This run uses the IHP SG13G2 PDK with a modified .lib file. The gates' delay, capacitance and power values were changed, so the results differ from those of the original IHP SG13G2. The other PDK files (.lef, .gds, wire RC) are unchanged.

--- config.mk ---
export PLATFORM = ihp-sg13g2
export DESIGN_NAME = register_write_arbiter_flat
export DESIGN_NICKNAME = d
export VERILOG_FILES = /design/src/rtl/register_write_arbiter_if.sv /design/src/rtl/register_write_arbiter.sv /design/src/flat_wrapper.sv
export SDC_FILE = /design/constraint.sdc
export NUM_CORES = 1
export LEC_CHECK = 0
export BUFFER_PORTS_ARGS = -buffer_cell sg13g2_buf_1
export CORE_UTILIZATION = 30
export DETAILED_ROUTE_END_ITERATION = 8
export LIB_FILES = /design/modified/sg13g2_stdcell_typ_1p20V_25C.lib
export SYNTH_ARGS = -nofsm -noshare
export SYNTH_HDL_FRONTEND = slang
export SYNTH_SLANG_ARGS = --single-unit
--- constraint.sdc ---
create_clock -name clk -period 2.3 [get_ports clk]
set_clock_uncertainty 0.1 [all_clocks]
set_input_delay 0.46 -clock clk [delete_from_list [all_inputs] [get_ports clk]]
set_output_delay 0.46 -clock clk [all_outputs]
set_load 0.02 [all_outputs]
--- src/rtl/register_write_arbiter_if.sv ---
// Writeback-side bundle for the register-file write arbiter: two requesters,
// the scrub trigger and the registered write port toward RegisterMemory.
interface register_write_arbiter_if #(
    parameter int ADDR_WIDTH = 5,
    parameter int DATA_WIDTH = 32
);
    logic                  reqA;
    logic [ADDR_WIDTH-1:0] addrA;
    logic [DATA_WIDTH-1:0] dataA;
    logic                  grantA;
    logic                  reqB;
    logic [ADDR_WIDTH-1:0] addrB;
    logic [DATA_WIDTH-1:0] dataB;
    logic                  grantB;
    logic                  clearReq;
    logic                  busy;
    logic [ADDR_WIDTH-1:0] rsWrite;
    logic [DATA_WIDTH-1:0] dataWrite;
    logic                  rWrite;

    modport master (
        output reqA, addrA, dataA, reqB, addrB, dataB, clearReq,
        input  grantA, grantB, busy, rsWrite, dataWrite, rWrite
    );

    modport slave (
        input  reqA, addrA, dataA, reqB, addrB, dataB, clearReq,
        output grantA, grantB, busy, rsWrite, dataWrite, rWrite
    );
endinterface

--- src/rtl/register_write_arbiter.sv ---
// Round-robin arbiter for the single register-file write port, with a
// one-register-per-cycle scrub of registers 1..NUM_REGS-1.
module register_write_arbiter #(
    parameter int                    ADDR_WIDTH  = 5,
    parameter int                    DATA_WIDTH  = 32,
    parameter int                    NUM_REGS    = 32,
    parameter logic [DATA_WIDTH-1:0] CLEAR_VALUE = '0
) (
    input  logic                    clk,
    input  logic                    reset,
    register_write_arbiter_if.slave bus
);
    typedef enum logic {IDLE, CLEAR} state_t;

    localparam logic [ADDR_WIDTH-1:0] FIRST_REG = ADDR_WIDTH'(1);
    localparam logic [ADDR_WIDTH-1:0] LAST_REG  = ADDR_WIDTH'(NUM_REGS - 1);

    state_t                state, state_nx;
    logic [ADDR_WIDTH-1:0] cnt, cnt_nx;
    logic                  last_b, last_b_nx;
    logic [ADDR_WIDTH-1:0] rs_q, rs_nx;
    logic [DATA_WIDTH-1:0] data_q, data_nx;
    logic                  wen_q, wen_nx;
    logic                  grant_a, grant_b;

    always_ff @(posedge clk or posedge reset) begin
        if (reset) begin
            state  <= IDLE;
            cnt    <= '0;
            last_b <= 1'b1;
            rs_q   <= '0;
            data_q <= '0;
            wen_q  <= 1'b0;
        end else begin
            state  <= state_nx;
            cnt    <= cnt_nx;
            last_b <= last_b_nx;
            rs_q   <= rs_nx;
            data_q <= data_nx;
            wen_q  <= wen_nx;
        end
    end

    always_comb begin
        state_nx  = state;
        cnt_nx    = cnt;
        last_b_nx = last_b;
        rs_nx     = rs_q;
        data_nx   = data_q;
        wen_nx    = 1'b0;
        grant_a   = 1'b0;
        grant_b   = 1'b0;
        unique case (state)
            IDLE: begin
                if (bus.clearReq) begin
                    state_nx = CLEAR;
                    cnt_nx   = FIRST_REG;
                end else begin
                    // Under contention the side that did not win last time goes first.
                    grant_a = !reset && bus.reqA && (!bus.reqB || last_b);
                    grant_b = !reset && bus.reqB && (!bus.reqA || !last_b);
                    if (grant_a) begin
                        rs_nx     = bus.addrA;
                        data_nx   = bus.dataA;
                        wen_nx    = (bus.addrA != '0);
                        last_b_nx = 1'b0;
                    end else if (grant_b) begin
                        rs_nx     = bus.addrB;
                        data_nx   = bus.dataB;
                        wen_nx    = (bus.addrB != '0);
                        last_b_nx = 1'b1;
                    end
                end
            end
            CLEAR: begin
                rs_nx   = cnt;
                data_nx = CLEAR_VALUE;
                wen_nx  = 1'b1;
                if (cnt == LAST_REG) begin
                    state_nx = IDLE;
                    cnt_nx   = '0;
                end else begin
                    cnt_nx = cnt + FIRST_REG;
                end
            end
        endcase
    end

    assign bus.grantA    = grant_a;
    assign bus.grantB    = grant_b;
    assign bus.busy      = (state == CLEAR);
    assign bus.rsWrite   = rs_q;
    assign bus.dataWrite = data_q;
    assign bus.rWrite    = wen_q;
endmodule

--- src/flat_wrapper.sv ---
// flat-port wrapper written by rule: the top's interface ports become plain ports
module register_write_arbiter_flat 
#(
    parameter int                    ADDR_WIDTH  = 5,
    parameter int                    DATA_WIDTH  = 32,
    parameter int                    NUM_REGS    = 32,
    parameter logic [DATA_WIDTH-1:0] CLEAR_VALUE = '0
)
  (clk, reset, bus_reqA, bus_addrA, bus_dataA, bus_reqB, bus_addrB, bus_dataB, bus_clearReq, bus_grantA, bus_grantB, bus_busy, bus_rsWrite, bus_dataWrite, bus_rWrite);
  register_write_arbiter_if #(.ADDR_WIDTH(ADDR_WIDTH), .DATA_WIDTH(DATA_WIDTH)) bus_i ();
  input  logic clk;
  input  logic reset;
  input wire logic [$bits(bus_i.reqA)-1:0] bus_reqA;
  input wire logic [$bits(bus_i.addrA)-1:0] bus_addrA;
  input wire logic [$bits(bus_i.dataA)-1:0] bus_dataA;
  input wire logic [$bits(bus_i.reqB)-1:0] bus_reqB;
  input wire logic [$bits(bus_i.addrB)-1:0] bus_addrB;
  input wire logic [$bits(bus_i.dataB)-1:0] bus_dataB;
  input wire logic [$bits(bus_i.clearReq)-1:0] bus_clearReq;
  output wire logic [$bits(bus_i.grantA)-1:0] bus_grantA;
  output wire logic [$bits(bus_i.grantB)-1:0] bus_grantB;
  output wire logic [$bits(bus_i.busy)-1:0] bus_busy;
  output wire logic [$bits(bus_i.rsWrite)-1:0] bus_rsWrite;
  output wire logic [$bits(bus_i.dataWrite)-1:0] bus_dataWrite;
  output wire logic [$bits(bus_i.rWrite)-1:0] bus_rWrite;
  assign bus_i.reqA = bus_reqA;
  assign bus_i.addrA = bus_addrA;
  assign bus_i.dataA = bus_dataA;
  assign bus_i.reqB = bus_reqB;
  assign bus_i.addrB = bus_addrB;
  assign bus_i.dataB = bus_dataB;
  assign bus_i.clearReq = bus_clearReq;
  assign bus_grantA = bus_i.grantA;
  assign bus_grantB = bus_i.grantB;
  assign bus_busy = bus_i.busy;
  assign bus_rsWrite = bus_i.rsWrite;
  assign bus_dataWrite = bus_i.dataWrite;
  assign bus_rWrite = bus_i.rWrite;
  register_write_arbiter #(.ADDR_WIDTH(ADDR_WIDTH), .DATA_WIDTH(DATA_WIDTH), .NUM_REGS(NUM_REGS), .CLEAR_VALUE(CLEAR_VALUE)) u_core (.clk(clk), .reset(reset), .bus(bus_i));
endmodule
--- ihp-sg13g2_excerpts/config.mk ---
# From ihp-sg13g2/config.mk (excerpt)
# The design's config.mk overrides what is set with ?=.
export DONT_USE_CELLS += \
sg13g2_lgcp_1 \
sg13g2_sighold \
sg13g2_slgcp_1 \
sg13g2_dfrbp_2
export MIN_ROUTING_LAYER    ?= Metal2
export MAX_ROUTING_LAYER    ?= Metal5
--- ihp-sg13g2_excerpts/tech.lef ---
# From ihp-sg13g2/lef/sg13g2_tech.lef (excerpt)
LAYER Metal2
  TYPE ROUTING ;
  DIRECTION VERTICAL ;
  PITCH 0.48 ;
  WIDTH 0.20 ;
END Metal2
LAYER Metal3
  TYPE ROUTING ;
  DIRECTION HORIZONTAL ;
  PITCH 0.42 ;
  WIDTH 0.20 ;
END Metal3
LAYER Metal4
  TYPE ROUTING ;
  DIRECTION VERTICAL ;
  PITCH 0.48 ;
  WIDTH 0.20 ;
END Metal4
LAYER Metal5
  TYPE ROUTING ;
  DIRECTION HORIZONTAL ;
  PITCH 0.42 ;
  WIDTH 0.20 ;
END Metal5
# From ihp-sg13g2/lef/sg13g2_stdcell.lef (excerpt)
SITE CoreSite
  CLASS CORE ;
  SIZE 0.48 BY 3.78 ;
END CoreSite
--- ihp-sg13g2_excerpts/setRC.tcl ---
# From ihp-sg13g2/setRC.tcl (excerpt)
# kohm/um and pF/um, for estimates until the routed wires are extracted.
set_layer_rc -layer Metal2 -resistance 2.53519E-03 -capacitance 1.69121E-04
set_layer_rc -layer Metal3 -resistance 1.54329E-03 -capacitance 1.82832E-04
set_layer_rc -layer Metal4 -resistance 6.31424E-04 -capacitance 1.66454E-04
set_layer_rc -layer Metal5 -resistance 6.84051E-04 -capacitance 8.57431E-05
set_wire_rc -signal -resistance 2.07259E-03 -capacitance 1.73072E-04
set_wire_rc -clock -resistance 2.48603E-03 -capacitance 1.44812E-04
--- ihp-sg13g2_excerpts/modified/cells.lib ---
/* modified .lib (not the original values) */
/* An excerpt, not the whole library; the values are the modified ones that the flow read. Cells:
   for some kinds of gate, the type with the most instances after synthesis of the first run. Some
   cells of the worst setup path after synthesis of the first run are included. Some of that path's
   arcs have their delay table, with only the index points near the path's slews and loads. The
   other tables are samples, cut to their first index points. Other cells, attributes and tables are
   omitted. */
/* /design/modified/sg13g2_stdcell_typ_1p20V_25C.lib (modified) */
library (sg13g2_stdcell_typ_1p20V_25C) {
  delay_model : table_lookup;
  capacitive_load_unit (1,pf);
  leakage_power_unit : "1pW";
  time_unit : "1ns";
  voltage_unit : "1V";
  nom_voltage : 1.2;
  power_lut_template (POWER_7x7ds1) {
    variable_1 : input_transition_time;
    variable_2 : total_output_net_capacitance;
  }
  lu_table_template (TIMING_DELAY_7x7ds1) {
    variable_1 : input_net_transition;
    variable_2 : total_output_net_capacitance;
  }
  power_lut_template (passive_POWER_7x1ds1) {
    variable_1 : input_transition_time;
  }
  cell (sg13g2_a21o_1) {
    area : 12.7008;
    cell_leakage_power : 83.8969;
    pin (X) {
      direction : "output";
      function : "((A1*A2)+B1)";
      timing () {
        related_pin : "A1";
        timing_sense : positive_unate;
        timing_type : combinational;
        cell_rise (TIMING_DELAY_7x7ds1) {
          index_1 ("0.0186, 0.0966, 0.174");
          index_2 ("0.001, 0.0234, 0.039");
          values ( \
            "0.0896533, 0.168121, 0.216975", \
            "0.129474, 0.208079, 0.256911", \
            "0.157694, 0.237547, 0.286416" \
          );
        }
      }
      internal_power () {
        related_pin : "B1";
        rise_power (POWER_7x7ds1) {
          index_1 ("0.0186, 0.0966, 0.174");
          index_2 ("0.001, 0.0234, 0.039");
          values ( \
            "0.00915039, 0.00975965, 0.00976175", \
            "0.00862913, 0.0091462, 0.00934252", \
            "0.0086395, 0.00898385, 0.00900657" \
          );
        }
      }
    }
    pin (A1) {
      direction : "input";
      capacitance : 0.002473;
    }
    pin (A2) {
      direction : "input";
      capacitance : 0.00255468;
    }
    pin (B1) {
      direction : "input";
      capacitance : 0.00239478;
    }
  }
  cell (sg13g2_and2_1) {
    area : 9.072;
    cell_leakage_power : 112.84;
    pin (X) {
      direction : "output";
      function : "(A*B)";
      timing () {
        related_pin : "A";
        timing_sense : positive_unate;
        timing_type : combinational;
        cell_rise (TIMING_DELAY_7x7ds1) {
          index_1 ("0.0186, 0.0966, 0.174");
          index_2 ("0.001, 0.0234");
          values ( \
            "0.0702754, 0.143187", \
            "0.104396, 0.17834", \
            "0.126788, 0.201607" \
          );
        }
      }
    }
    pin (A) {
      direction : "input";
      capacitance : 0.00256799;
    }
    pin (B) {
      direction : "input";
      capacitance : 0.00256148;
    }
  }
  cell (sg13g2_buf_16) {
    area : 45.36;
    pin (X) {
      direction : "output";
      function : "A";
      timing () {
        related_pin : "A";
        timing_sense : positive_unate;
        timing_type : combinational;
        cell_fall (TIMING_DELAY_7x7ds1) {
          index_1 ("0.0186, 0.0966");
          index_2 ("0.001, 0.3744, 0.624");
          values ( \
            "0.0801661, 0.164541, 0.209946", \
            "0.127199, 0.213218, 0.258511" \
          );
        }
      }
    }
    pin (A) {
      direction : "input";
      capacitance : 0.0151744;
    }
  }
  cell (sg13g2_buf_2) {
    area : 9.072;
    cell_leakage_power : 147.051;
    pin (X) {
      direction : "output";
      function : "A";
    }
    pin (A) {
      direction : "input";
      capacitance : 0.00233114;
    }
  }
  cell (sg13g2_buf_4) {
    area : 14.5152;
    pin (X) {
      direction : "output";
      function : "A";
      timing () {
        related_pin : "A";
        timing_sense : positive_unate;
        timing_type : combinational;
        cell_fall (TIMING_DELAY_7x7ds1) {
          index_1 ("0.174, 0.3294");
          index_2 ("0.001, 0.0936");
          values ( \
            "0.158147, 0.243613", \
            "0.202748, 0.294366" \
          );
        }
      }
    }
    pin (A) {
      direction : "input";
      capacitance : 0.00329491;
    }
  }
  cell (sg13g2_dfrbpq_1) {
    area : 48.9888;
    cell_leakage_power : 454.359;
    pin (Q) {
      direction : "output";
      function : "IQ";
      timing () {
        related_pin : "CLK";
        timing_sense : non_unate;
        timing_type : rising_edge;
        cell_rise (TIMING_DELAY_7x7ds1) {
          index_1 ("0.0186, 0.0966");
          index_2 ("0.001, 0.0234");
          values ( \
            "0.165691, 0.234849", \
            "0.205516, 0.275284" \
          );
        }
      }
    }
    pin (CLK) {
      direction : "input";
      capacitance : 0.00249271;
      internal_power () {
        rise_power (passive_POWER_7x1ds1) {
          index_1 ("0.0186, 0.0966, 0.174");
          values ( \
            "0.0106049, 0.0102341, 0.0102594" \
          );
        }
      }
    }
    pin (D) {
      direction : "input";
      capacitance : 0.00127766;
    }
    pin (RESET_B) {
      direction : "input";
      capacitance : 0.00457799;
    }
    ff (IQ,IQN) {
      clear : "RESET_B'";
      clocked_on : "CLK";
      next_state : "D";
    }
  }
  cell (sg13g2_inv_1) {
    area : 5.4432;
    cell_leakage_power : 26.4613;
    pin (Y) {
      direction : "output";
      function : "!(A)";
    }
    pin (A) {
      direction : "input";
      capacitance : 0.00286745;
    }
  }
  cell (sg13g2_inv_2) {
    area : 7.2576;
    pin (Y) {
      direction : "output";
      function : "!(A)";
      timing () {
        related_pin : "A";
        timing_sense : negative_unate;
        timing_type : combinational;
        cell_rise (TIMING_DELAY_7x7ds1) {
          index_1 ("0.0186, 0.0966");
          index_2 ("0.078, 0.1296, 0.216, 0.36");
          values ( \
            "0.150508, 0.234811, 0.375731, 0.611023", \
            "0.202602, 0.28726, 0.428237, 0.66361" \
          );
        }
      }
    }
    pin (A) {
      direction : "input";
      capacitance : 0.00567488;
    }
  }
  cell (sg13g2_mux2_1) {
    area : 18.144;
    cell_leakage_power : 209.388;
    pin (X) {
      direction : "output";
      function : "(!S*A0)+(S*A1)";
      timing () {
        related_pin : "A0";
        timing_sense : positive_unate;
        timing_type : combinational;
        cell_rise (TIMING_DELAY_7x7ds1) {
          index_1 ("0.0186, 0.0966");
          index_2 ("0.001, 0.0234, 0.039");
          values ( \
            "0.0793178, 0.150218, 0.194784", \
            "0.114972, 0.186207, 0.23087" \
          );
        }
      }
      internal_power () {
        related_pin : "S";
        rise_power (POWER_7x7ds1) {
          index_1 ("0.0186, 0.0966, 0.174");
          index_2 ("0.001, 0.0234, 0.039");
          values ( \
            "0.0116183, 0.0121054, 0.0121406", \
            "0.0115014, 0.0119638, 0.0120386", \
            "0.0114614, 0.0118333, 0.0119121" \
          );
        }
      }
    }
    pin (A0) {
      direction : "input";
      capacitance : 0.00289177;
    }
    pin (A1) {
      direction : "input";
      capacitance : 0.00299999;
    }
    pin (S) {
      direction : "input";
      capacitance : 0.00525232;
    }
  }
  cell (sg13g2_nand2b_1) {
    area : 9.072;
    cell_leakage_power : 55.3057;
    pin (Y) {
      direction : "output";
      function : "!(!A_N*B)";
    }
    pin (A_N) {
      direction : "input";
      capacitance : 0.00248882;
    }
    pin (B) {
      direction : "input";
      capacitance : 0.00335816;
    }
  }
  cell (sg13g2_nand3_1) {
    area : 9.072;
    pin (Y) {
      direction : "output";
      function : "!(A*B*C)";
      timing () {
        related_pin : "B";
        timing_sense : negative_unate;
        timing_type : combinational;
        cell_fall (TIMING_DELAY_7x7ds1) {
          index_1 ("0.174, 0.3294, 0.6408");
          index_2 ("0.001, 0.0234");
          values ( \
            "0.128261, 0.338633", \
            "0.158991, 0.410341", \
            "0.201572, 0.526266" \
          );
        }
      }
    }
    pin (A) {
      direction : "input";
      capacitance : 0.00319654;
    }
    pin (B) {
      direction : "input";
      capacitance : 0.00334053;
    }
    pin (C) {
      direction : "input";
      capacitance : 0.00330688;
    }
  }
  cell (sg13g2_nor2b_1) {
    area : 9.072;
    cell_leakage_power : 114.627;
    pin (Y) {
      direction : "output";
      function : "!(A+!B_N)";
      timing () {
        related_pin : "A";
        timing_sense : negative_unate;
        timing_type : combinational;
        cell_rise (TIMING_DELAY_7x7ds1) {
          index_1 ("0.0186, 0.0966, 0.174");
          index_2 ("0.001, 0.0234");
          values ( \
            "0.0335559, 0.159684", \
            "0.0553414, 0.193192", \
            "0.0670855, 0.224962" \
          );
        }
      }
    }
    pin (A) {
      direction : "input";
      capacitance : 0.00344971;
    }
    pin (B_N) {
      direction : "input";
      capacitance : 0.0026738;
    }
  }
  cell (sg13g2_o21ai_1) {
    area : 9.072;
    cell_leakage_power : 58.2544;
    pin (Y) {
      direction : "output";
      function : "!((A1+A2)*B1)";
      timing () {
        related_pin : "A1";
        timing_sense : negative_unate;
        timing_type : combinational;
        cell_rise (TIMING_DELAY_7x7ds1) {
          index_1 ("0.0186, 0.0966");
          index_2 ("0.001, 0.0234");
          values ( \
            "0.0828835, 0.277297", \
            "0.118232, 0.31748" \
          );
        }
      }
    }
    pin (A1) {
      direction : "input";
      capacitance : 0.00333783;
    }
    pin (A2) {
      direction : "input";
      capacitance : 0.00330719;
    }
    pin (B1) {
      direction : "input";
      capacitance : 0.00317753;
    }
  }
  cell (sg13g2_or3_1) {
    area : 12.7008;
    cell_leakage_power : 90.223;
    pin (X) {
      direction : "output";
      function : "(A+B+C)";
      timing () {
        related_pin : "A";
        timing_sense : positive_unate;
        timing_type : combinational;
        cell_rise (TIMING_DELAY_7x7ds1) {
          index_1 ("0.0186, 0.0966, 0.174");
          index_2 ("0.001, 0.0234, 0.039");
          values ( \
            "0.111037, 0.227379, 0.30256", \
            "0.18136, 0.29838, 0.373493", \
            "0.229171, 0.34807, 0.423117" \
          );
        }
      }
    }
    pin (A) {
      direction : "input";
      capacitance : 0.00311308;
    }
    pin (B) {
      direction : "input";
      capacitance : 0.00303316;
    }
    pin (C) {
      direction : "input";
      capacitance : 0.0028837;
    }
  }
  cell (sg13g2_xnor2_1) {
    area : 14.5152;
    cell_leakage_power : 118.808;
    pin (Y) {
      direction : "output";
      function : "!(A^B)";
      timing () {
        related_pin : "A";
        timing_sense : non_unate;
        timing_type : combinational;
        cell_rise (TIMING_DELAY_7x7ds1) {
          index_1 ("0.0186, 0.0966, 0.174");
          index_2 ("0.001, 0.0234, 0.039");
          values ( \
            "0.0641874, 0.21997, 0.326089", \
            "0.0966866, 0.257928, 0.364477", \
            "0.116876, 0.290713, 0.398183" \
          );
        }
      }
    }
    pin (A) {
      direction : "input";
      capacitance : 0.00483474;
    }
    pin (B) {
      direction : "input";
      capacitance : 0.00437595;
    }
  }
}
# results with the modified .lib
-- Word-level counts from Yosys, hierarchy flattened
Cells that the tools add are included.
- eq/ne operators: 4
- bitwise operators: 2
- mux-type cells: 24
- reduce and logical (&&, ||, !) cells: 15
- $add $sub $neg: 1
- operator list (kind ; count):
    two-way mux 32 bit ; 3
    case mux 32 bit (2 select lines) ; 1
    two-way mux 5 bit ; 5
    case mux 5 bit (2 select lines) ; 2
    two-way mux 1 bit ; 11
    nonzero test 5 bit ; 2
    adder 5 x 1 -> 5 bit, second input constant ; 1
    == test 5 bit, second input constant ; 1
    logical AND 1 bit ; 4
    zero test 1 bit ; 4
    != test 2 bit, second input constant ; 2
    case mux 1 bit (2 select lines) ; 2
    != test 3 x 1 -> 1 bit, second input constant ; 1
    AND reduction 3 bit ; 1
    logical OR 1 bit ; 2
    NOT 1 bit ; 2
    AND reduction 2 bit ; 1
    nonzero test 2 bit ; 1
- logic and storage cells: 52
- register bits: 45
- bits of input ports: 79

-- Depth between registers and ports, before layout
Gate-level depths: netlist of the first run.
- depth in word-level cells: 7
- gate-level depth with buffers: 7
- depth with buffers taken out: 4

-- Least setup slack after synthesis of the first run
No wires, ideal clock.
- kind: input -> output
- start: in reset
- end: out bus_grantA
- cell stages on the path: 5
- arrival time: 1.602 ns
- setup slack: 0.138 ns
- cell sequence: inv_2 -> nand3_1 -> buf_4 -> buf_16 -> nor2b_1
- word-level cells in the longest chain between the ends: 5
- RTL lines (what ; line ; text):
    start, declared ; flat_wrapper.sv:12 ; input logic reset;
    zero test 1 bit ; register_write_arbiter.sv:60 ; grant_a = !reset && bus.reqA && (!bus.reqB || last_b);
    logical AND 1 bit (2 in series) ; register_write_arbiter.sv:60 ;
    two-way mux 1 bit ; register_write_arbiter.sv:55 ; if (bus.clearReq) begin
    two-way mux 1 bit ; register_write_arbiter.sv:53 ; unique case (state)
    end, declared ; flat_wrapper.sv:20 ; output wire logic [$bits(bus_i.grantA)-1:0] bus_grantA;
No other way between the ends.

-- Worst setup path in the final report of the first run
- start: in bus_clearReq
- end: out bus_grantB
- word-level cells in the longest chain between the ends: 2
- RTL lines (what ; line ; text):
    start, declared ; flat_wrapper.sv:19 ; input wire logic [$bits(bus_i.clearReq)-1:0] bus_clearReq;
    two-way mux 1 bit ; register_write_arbiter.sv:55 ;
    two-way mux 1 bit ; register_write_arbiter.sv:53 ;
    end, declared ; flat_wrapper.sv:21 ; output wire logic [$bits(bus_i.grantB)-1:0] bus_grantB;
No other way between the ends.

-- The excerpt's cells in the synthesized netlist of the first run
- cells by type (cell ; count ; area of all instances (um^2)):
    dfrbpq_1 ; 45 ; 2204.5
    mux2_1 ; 38 ; 689.5
    and2_1 ; 35 ; 317.5
    a21o_1 ; 33 ; 419.1
    inv_1 ; 17 ; 92.5
    buf_2 ; 6 ; 54.4
    nor2b_1 ; 6 ; 54.4
    nand2b_1 ; 5 ; 45.4
    nand3_1 ; 3 ; 27.2
    o21ai_1 ; 3 ; 27.2
    buf_4 ; 2 ; 29.0
    xnor2_1 ; 2 ; 29.0
    buf_16 ; 1 ; 45.4
    or3_1 ; 1 ; 12.7
    inv_2 ; 1 ; 7.3
    types not in the excerpt (13) ; 31 ; 355.6
    total ; 229 ; 4410.8

-- Worst setup path after synthesis of the first run, arc by arc
No wires, ideal clock.
- kind: input -> output
- arrival at the input port: 0.4600 ns
- arcs (cell ; pins ; transitions ; input transition (ns) ; load capacitance (pF) ; arc delay (ns) ; arrival at the output (ns)):
    inv_2 ; A -> Y ; fall -> rise ; 0.0000 ; 0.2131 ; 0.3585 ; 0.8185
    nand3_1 ; B -> Y ; rise -> fall ; 0.5122 ; 0.0077 ; 0.2726 ; 1.0910
    buf_4 ; A -> X ; fall -> fall ; 0.1993 ; 0.0601 ; 0.2206 ; 1.3117
    buf_16 ; A -> X ; fall -> fall ; 0.0816 ; 0.0502 ; 0.1294 ; 1.4411
    nor2b_1 ; A -> Y ; fall -> rise ; 0.0347 ; 0.0224 ; 0.1612 ; 1.6023
- arrival time: 1.6023 ns
- required time: 1.7400 ns
- setup slack: 0.1377 ns

# results with the modified .lib
==> results.py, run 1 <==
metrics = {
    "critical_path": {
        "worst-endpoint-arrival_ns": 1.16,
        "crit_cells": 5,
        "cpPeakStageDelay_ns": 0.17,
        "r2r_end": "u_core.bus.dataWrite[26]",
        "rrSetupSlack_ns": 0.67,
        "cp_common_cell": "buf_1",
        "cp-startpoint": "bus_clearReq",
        "crit_path_start_kind": "primary input",
        "r2r-start": "u_core.last_b",
        "crit_required_ns": 1.74,
        "slowest_stage": "buf_1",
        "path_buf_inv": 3,
        "endpoint_kind": "output pin",
        "cp_top_family": "buffers and inverters",
        "worstSetupPathType": "in2out",
        "cp_max_fo": 8,
        "crit_end": "bus_grantB",
        "path_cells": "buf_1, nor2_1, nand2b_1, inv_1, buf_1",
        "rr_worst_depth": 6,
    },
    "detailed_routing": {
        "ant_nets": 0,
        "dr.first_iter.drc_count": 68,
        "drt_pass1_iterations": 4,
        "route.metal3.wl_mm": 4.78,
        "routed_via_density": 5.45,
        "num_vias": 2033,
        "wl_per_cell_um": 27.2,
        "wl_metal4_um": 58,
        "metal2_length_mm": 5.31,
        "routed_wl_mm": 10.1,
        "drc": 0,
    },
    "global_routing": {
        "antenna_found_initial": 0,
        "grt_max_degree": 9,
        "first_global_vias": 2274,
        "gr-total-overflow": 0,
        "grt_pass1_wl_mm": 15.4,
        "track_usage_pct": 5.66,
    },
    "synthesis": {
        "ys.flop_type": "dfrbpq_1",
        "synth.cell_area_mm2": 0.00441,
        "synth_xor_area_share_pct": 0.987,
        "ys_seq_elements": 45,
        "synth_compound_area_share_pct": 12.7,
        "synth.most_common_cell": "dfrbpq_1",
        "synth.mux.area_fraction_pct": 15.6,
        "synth_common_cells": "dfrbpq_1 (45), mux2_1 (38), and2_1 (35)",
        "ys_top_cells_by_area": "dfrbpq_1 (50%), mux2_1 (16%), a21o_1 (9.5%)",
        "synth-simple-area-share_pct": 13.4,
        "syn_avg_cell_area_um2": 19.3,
        "yosysTopAreaCellShare_pct": 50.0,
        "ys_warn_count": 1,
        "yosys.area.top_type": "dfrbpq_1",
        "syn_nets": 308,
        "synth_cell_type_count": 28,
        "synth_comb_area_leader": "multiplexers",
        "synthCells": 229,
        "ys_seq_area_share_pct": 50.0,
    },
    "cts": {
        "clock_latency_ns": 0.30,
        "clk_path_buf_depth": 2,
        "htreeDepth": 3,
        "cts_root_buf": "buf_4",
        "cts_tree": "done",
        "cts_hold_buf": 0,
        "cts_made_buffers": 9,
        "cts-resized-gates": 0,
        "clk_pin_slew_ns": 0.06,
        "cts_num_sinks": 45,
        "cts_post_setup_buffers_inserted": 0,
    },
    "sta": {
        "holdWs_ns": 0.236,
        "fin_crit_ns": 1.72,
        "fmax_ghz": 0.581,
        "layout_setup_ws_ns": 0.578,
        "fin_setup_tns_ns": 0,
        "period_share_pct": 74.9,
        "slew_headroom_pct": 88.3,
        "rsz0062_at_grt": "false",
        "finalSetupViolations": 0,
        "slew_viol_final": 0,
        "tightest_slew_ns": 0.293,
        "final-hold-violation-count": 0,
        "fanout_violations": 0,
    },
    "place": {
        "dp_slack_ns": 0.275,
        "numPortBuffers": 119,
        "place_hpwl_mm": 8.25,
        "placed_area_mm2": 0.00526,
        "gp_congestion": 0.545,
        "dpl.cell_count": 361,
    },
    "cells_and_area": {
        "antenna_cells": 0,
        "final_area_mm2": 0.00540,
        "syn2layout_area_growth_pct": 22.5,
        "fin_util_pct": 38.1,
        "drive_gt1_share_pct": 3.22,
        "multi_input_area_mm2": 0.00189,
        "seq_area_mm2": 0.00220,
        "nFillCells": 912,
        "stdcell_count": 373,
        "nets": 451,
    },
    "die": {
        "dieWidth_um": 156,
        "fp-row-count": 31,
        "io_pins": 120,
        "dieArea_mm2": 0.0244,
        "die_y_um": 156,
        "core_area_mm2": 0.0142,
        "floorplan.initialDensity_pct": 31.1,
        "nWellTaps": 0,
    },
    "flow_run": {
        "maxCapViolCount": 0,
    },
    "pwr": {
        "p_per_area_mw_per_mm2": 407,
        "p_leak_nw": 285,
        "ir_worst_vdd_mv": 3.66,
        "p_total_mw": 2.20,
    },
    "hold_path": {
        "min_path_type": "reg2reg",
        "worstHoldPathCells": 2,
    },
    "outcome": {
        "outcome": "finished clean",
    },
}
## worst reg2reg max path, stage by stage, from the launching register on
cell	delay [ns]
dfrbpq_1	0.22
nand2_1	0.08
nand3_1	0.10
buf_1	0.29
buf_1	0.36
mux2_1	0.23
a21o_1	0.13
## layout make-up
| type | count | share of cell area, % |
|---|---|---|
| flip-flops and latches | 45 | 40.8 |
| multi-input cells | 151 | 34.9 |
| repair buffers | 147 | 19.7 |
| clock buffers | 9 | 2.42 |
| inverters | 18 | 1.85 |
| clock inverters | 3 | 0.302 |
## state kept, by name (all words and copies together) (netlist names)
| signal | count |
|---|---|
| u_core.bus.rsWrite | 5 |
| u_core.bus.rWrite | 1 |
| u_core.cnt | 5 |
| u_core.bus.busy | 1 |
| u_core.bus.dataWrite | 32 |
| u_core.last_b | 1 |
## how the worst min path moves through the flow
stage                                from               endpoint  slack [ns]
floorplan                   u_core.cnt[4]          u_core.cnt[4]        0.22
global placement    u_core.bus.rsWrite[3]  u_core.bus.rsWrite[3]        0.22
detailed placement  u_core.bus.rsWrite[3]  u_core.bus.rsWrite[3]        0.22
CTS                 u_core.bus.rsWrite[3]  u_core.bus.rsWrite[3]        0.24
global route        u_core.bus.rsWrite[3]  u_core.bus.rsWrite[3]        0.27
finish              u_core.bus.rsWrite[3]  u_core.bus.rsWrite[3]        0.24
## routing by layer
metal / part of all wire (%) / GRT usage (%) / up-vias
Metal1: - / - / 1099
Metal2: 52 / 13.6 / 912
Metal3: 47 / 9.50 / 20
Metal4: 0.57 / 0 / 2
Metal5: 0.0099 / 0 / -
## cell usage in the layout (no fill, tap or decap), drive strengths merged
cell    count
a21o       33
a21oi       4
a221oi      5
and2       35
and4        1
buf       156
dfrbpq     45
inv        21
mux2       38
nand2       5
nand2b      5
nand3       3
nor2        3
nor2b       6
nor3        3
nor4        2
o21ai       3
or2         1
or3         1
xnor2       2
xor2        1
## kinds of logic (layout without fill, tap and decap cells)
logic type                count (synthesis)  count (layout)
and+or+nand+nor                          65              65
AOI/OAI and AO/OA                        45              45
DFF                                      45              45
muxes                                    38              38
buffers and inverters                    33             177
xor gates and xnor gates                  3               3
## power by group
| group | total (mW) | switching (mW) | internal [mW] |
|---|---|---|---|
| sequential | 1.31 | 0.0740 | 1.23 |
| clock | 0.318 | 0.168 | 0.149 |
| combinational | 0.574 | 0.276 | 0.298 |
| total | 2.20 | 0.519 | 1.68 |
No activity file was read; power rests on OpenSTA's default activity.
==> run 2: changes to the inputs <==
==> constraint.sdc (replaced) <==
create_clock -name clk -period 1.73 [get_ports clk]
set_clock_uncertainty 0.1 [all_clocks]
set_input_delay 0.346 -clock clk [delete_from_list [all_inputs] [get_ports clk]]
set_output_delay 0.346 -clock clk [all_outputs]
set_load 0.02 [all_outputs]
# results with the modified .lib
==> run 2 against run 1 <==
Effect of this change: register-to-register slack worse by 0.31 ns; highest routed layer is now Metal4; critical path depth unchanged; wire length down 2.3%; largest power group unchanged; clock power up 29%; clock-buffer cell count unchanged.
==> results.py, run 2 (synthesized netlist as in run 1, its figures left out) <==
metrics = {
    "cells_and_area": {
        "nets": 453,
        "fin_util_pct": 38.5,
        "seq_area_mm2": 0.00220,
        "antenna_cells": 0,
        "syn2layout_area_growth_pct": 23.6,
        "largest_reg_flops": 32,
        "nFillCells": 921,
        "mostFrequentLayoutCell": "buf_1",
        "multi_input_area_mm2": 0.00189,
        "drive_gt1_share_pct": 5.60,
        "mostFrequentLayoutCells": "buf_1 (140), dfrbpq_1 (45), mux2_1 (38)",
    },
    "critical_path": {
        "crit_path_start_kind": "flop",
        "worstSetupPathType": "reg2out",
        "worst-endpoint-arrival_ns": 1.13,
        "rrSetupSlack_ns": 0.36,
        "cp_max_fo": 3,
        "endpoint_kind": "output pin",
        "crit_required_ns": 1.28,
    },
    "sta": {
        "fin_setup_tns_ns": 0,
        "fmax_ghz": 0.635,
        "fanout_violations": 0,
        "tightest_slew_ns": 0.277,
        "slew_headroom_pct": 89.0,
        "period_share_pct": 91.0,
        "rsz0062_at_grt": "false",
        "final-hold-violation-count": 0,
        "fin_crit_ns": 1.57,
        "slew_viol_final": 0,
        "finalSetupViolations": 0,
    },
    "pwr": {
        "p_per_area_mw_per_mm2": 538,
        "ir_worst_vdd_mv": 5.85,
        "p_leak_nw": 283,
    },
    "die": {
        "core_area_mm2": 0.0142,
        "nWellTaps": 0,
        "floorplan.initialDensity_pct": 31.1,
        "dieWidth_um": 156,
        "die_y_um": 156,
        "dieArea_mm2": 0.0244,
        "io_pins": 120,
        "fp-row-count": 31,
    },
    "outcome": {
        "outcome": "finished clean",
    },
    "place": {
        "numPortBuffers": 119,
        "place_hpwl_mm": 8.17,
        "gp_congestion": 0.504,
    },
    "global_routing": {
        "gr-total-overflow": 0,
        "track_usage_pct": 5.47,
        "grt_pass1_wl_mm": 14.9,
        "first_global_vias": 2223,
        "antenna_found_initial": 0,
        "grt_max_degree": 9,
    },
    "flow_run": {
        "maxCapViolCount": 0,
    },
    "detailed_routing": {
        "num_vias": 1996,
        "drt_pass1_iterations": 4,
        "ant_nets": 0,
        "drc": 0,
        "routed_wl_mm": 9.92,
        "dr.first_iter.drc_count": 65,
        "wl_per_cell_um": 26.4,
        "routed_via_density": 5.32,
    },
    "cts": {
        "htreeDepth": 3,
        "cts_root_buf": "buf_4",
        "cts_made_buffers": 9,
        "clk_pin_slew_ns": 0.06,
        "clk_path_buf_depth": 2,
        "cts_num_sinks": 45,
        "cts_tree": "done",
        "clock_latency_ns": 0.29,
    },
    "hold_path": {
        "min_path_type": "reg2reg",
    },
}
==> run 2: changes by cell type in the layout (fill, tap and decap cells not counted), sizes merged <==
cell / change
buf: +2
==> run 2: final timing paths <==
kind / cells past startpoint / endpoint / from
worst min register to register: 2 / u_core.bus.rsWrite[0] / u_core.bus.rsWrite[0]
worst max-delay path: 5 / bus_grantB / u_core.last_b
min in group asynchronous: 2 / u_core.last_b / reset
worst min-delay path: 2 / u_core.bus.rsWrite[0] / u_core.bus.rsWrite[0]
worst max register to register: 6 / u_core.bus.dataWrite[24] / u_core.last_b
max in group asynchronous: 4 / u_core.bus.dataWrite[17] / reset
==> run 2: area by class of cell <==
cell class	instances	area share [%]
sequential	45	40.4
timing repair buffer	149	20.4
clock buffer	9	2.40
clock inverter	3	0.300
inverter	18	1.90
multi-input combinational	151	34.6
==> run 2: what timing repair did <==
item / in CTS / in global routing
hold buffers: 0 / 0
hold endpoints to repair: 0 / 0
setup endpoints to repair: 0 / 2
gates resized for setup: 0 / 2
setup buffers: 0 / 1
==> run 2: metrics by stage <==
stage / instance area [µm²] / power, mW / cells / worst slack (ns) / hold slack, ns
finish: 5450 / 2.93 / 375 / 0.156 / 0.231
global route: 5450 / 3.09 / 375 / 0.0159 / 0.224
CTS: 5440 / 2.96 / 374 / 0.0298 / 0.231
detailed placement: 5290 / 2.55 / 362 / 0.0513 / 0.218
global placement: 5290 / 2.54 / 362 / 0.0766 / 0.214
floorplan: 4410 / 2.32 / 229 / 0.0437 / 0.216
==> run 2: power breakdown <==
group / switching [mW] / total [mW] / internal (mW)
registers: 0.104 / 1.74 / 1.64
clock network: 0.213 / 0.411 / 0.198
logic: 0.369 / 0.775 / 0.406
==> run 2: per-layer routing <==
| layer | global-route usage (%) | vias to the layer above | routed length, µm | share of wire [%] |
|---|---|---|---|---|
| Metal4 | 0 | 0 | 24 | 0.24 |
| Metal5 | 0 | - | 0 | 0 |
| Metal2 | 13.4 | 879 | 5330 | 54 |
| Metal1 | - | 1106 | - | - |
| Metal3 | 8.98 | 11 | 4560 | 46 |
==> run 2: worst max-delay path, cell delays in order (launching register included) <==
cell and delay, ns:
dfrbpq_1 0.22, nand2b_1 0.11, nand3_1 0.11, nand2b_1 0.17, inv_1 0.06, buf_1 0.16
==> run 3: changes to the inputs <==
==> constraint.sdc (replaced) <==
create_clock -name clk -period 1.73 [get_ports clk]
set_clock_uncertainty 0.1 [all_clocks]
set_input_delay 0.2595 -clock clk [delete_from_list [all_inputs] [get_ports clk]]
set_output_delay 0.2595 -clock clk [all_outputs]
set_load 0.02 [all_outputs]
# results with the modified .lib
==> run 3 against run 2 <==
Effect of this change: flip-flop and latch count is the same; die area is the same; clock-buffer cell count is the same; non-clock buffer count grew 1; final cell count grew 0.27%; via count grew 1.0%; critical path depth grew 2.
==> results.py, run 3 (synthesized netlist as in run 1, its figures left out) <==
metrics = {
    "detailed_routing": {
        "dr.first_iter.drc_count": 48,
        "num_vias": 2016,
        "routed_wl_mm": 10.1,
        "routed_via_density": 5.36,
        "ant_nets": 0,
        "drc": 0,
        "drt_pass1_iterations": 4,
        "wl_per_cell_um": 26.8,
    },
    "critical_path": {
        "cp-startpoint": "reset",
        "endpoint_kind": "output pin",
        "cp_max_fo": 8,
        "crit_path_start_kind": "primary input",
        "r2r-start": "u_core.last_b",
        "worstSetupPathType": "in2out",
        "crit_required_ns": 1.37,
        "worst-endpoint-arrival_ns": 1.21,
    },
    "cells_and_area": {
        "nFillCells": 917,
        "mostFrequentLayoutCells": "buf_1 (148), dfrbpq_1 (45), mux2_1 (38)",
        "antenna_cells": 0,
        "stdcell_count": 376,
        "drive_gt1_share_pct": 3.72,
        "largest_reg_flops": 32,
        "mostFrequentLayoutCell": "buf_1",
        "final_area_mm2": 0.00545,
        "syn2layout_area_growth_pct": 23.5,
        "nets": 454,
        "fin_util_pct": 38.4,
    },
    "place": {
        "place_hpwl_mm": 8.22,
        "dpl.cell_count": 363,
        "dp_slack_ns": 0.0560,
        "numPortBuffers": 119,
        "placed_area_mm2": 0.00529,
        "gp_congestion": 0.510,
    },
    "cts": {
        "cts-resized-gates": 0,
        "htreeDepth": 3,
        "cts_root_buf": "buf_4",
        "cts_made_buffers": 9,
        "clk_path_buf_depth": 2,
        "cts_hold_buf": 0,
        "cts_post_setup_buffers_inserted": 0,
        "clock_latency_ns": 0.30,
        "clk_pin_slew_ns": 0.05,
        "cts_tree": "done",
        "cts_num_sinks": 45,
    },
    "sta": {
        "fmax_ghz": 0.638,
        "slew_headroom_pct": 88.0,
        "slew_viol_final": 0,
        "tightest_slew_ns": 0.300,
        "final-hold-violation-count": 0,
        "layout_setup_ws_ns": 0.163,
        "finalSetupViolations": 0,
        "period_share_pct": 90.6,
        "fanout_violations": 0,
        "rsz0062_at_grt": "false",
        "fin_setup_tns_ns": 0,
        "fin_crit_ns": 1.57,
    },
    "global_routing": {
        "grt_max_degree": 9,
        "first_global_vias": 2227,
        "grt_pass1_wl_mm": 15.0,
        "antenna_found_initial": 0,
        "track_usage_pct": 5.54,
        "gr-total-overflow": 0,
    },
    "pwr": {
        "p_per_area_mw_per_mm2": 538,
        "ir_worst_vdd_mv": 5.49,
        "p_leak_nw": 283,
    },
    "die": {
        "nWellTaps": 0,
        "io_pins": 120,
        "dieWidth_um": 156,
        "dieArea_mm2": 0.0244,
        "core_area_mm2": 0.0142,
        "die_y_um": 156,
        "fp-row-count": 31,
        "floorplan.initialDensity_pct": 31.1,
    },
    "flow_run": {
        "maxCapViolCount": 0,
    },
    "outcome": {
        "outcome": "finished clean",
    },
    "hold_path": {
        "min_path_type": "in2reg",
        "worstHoldStart": "bus_addrB[0]",
    },
}
run 3: cell count changes in the layout (fill, tap and decap cells not counted), sizes merged:
cell,change
buf,+1
run 3: where the power goes:
group          internal, mW  switching [mW]
Sequential             1.64           0.105
Clock                 0.198           0.223
Combinational         0.403           0.363
run 3: critical path, cell delays in order:
cell,delay [ns]
buf_1,0.10
inv_4,0.04
buf_1,0.21
nand3_1,0.20
nand2b_1,0.17
inv_1,0.05
buf_1,0.16
run 3: cell type report:
class | count | area (µm²) | share of cell area [%]
clock buffers | 9 | 131 | 2.40
repair buffers | 150 | 1110 | 20.3
multi-input cells | 151 | 1890 | 34.6
inverters | 18 | 103 | 1.90
clock inverters | 3 | 16.3 | 0.300
flip-flops and latches | 45 | 2200 | 40.5
run 3: routing by layer:
metal | track usage (%) | wire [µm] | vias to the layer above
Metal5 | 0 | 0 | -
Metal4 | 0 | 36 | 0
Metal3 | 9.17 | 4650 | 9
Metal2 | 13.4 | 5400 | 905
Metal1 | - | - | 1102
run 3: path summary, 6_finish.rpt:
path | cells past startpoint | slack [ns] | to
worst max-delay path | 7 | 0.16 | bus_grantB
worst min-delay path | 4 | 0.16 | u_core.bus.rsWrite[0]
worst max register to register | 6 | 0.21 | u_core.bus.rsWrite[4]
worst min register to register | 2 | 0.23 | u_core.bus.rsWrite[4]
max in group asynchronous | 5 | 0.42 | u_core.bus.dataWrite[6]
min in group asynchronous | 3 | 0.38 | u_core.bus.rWrite
run 3: through the flow:
step | total power [mW] | hold slack [ns]
6_report | 2.93 | 0.163
5_1_grt | 3.08 | 0.141
4_1_cts | 2.96 | 0.148
3_5_place_dp | 2.54 | 0.220
3_3_place_gp | 2.53 | 0.218
2_1_floorplan | 2.32 | 0.216
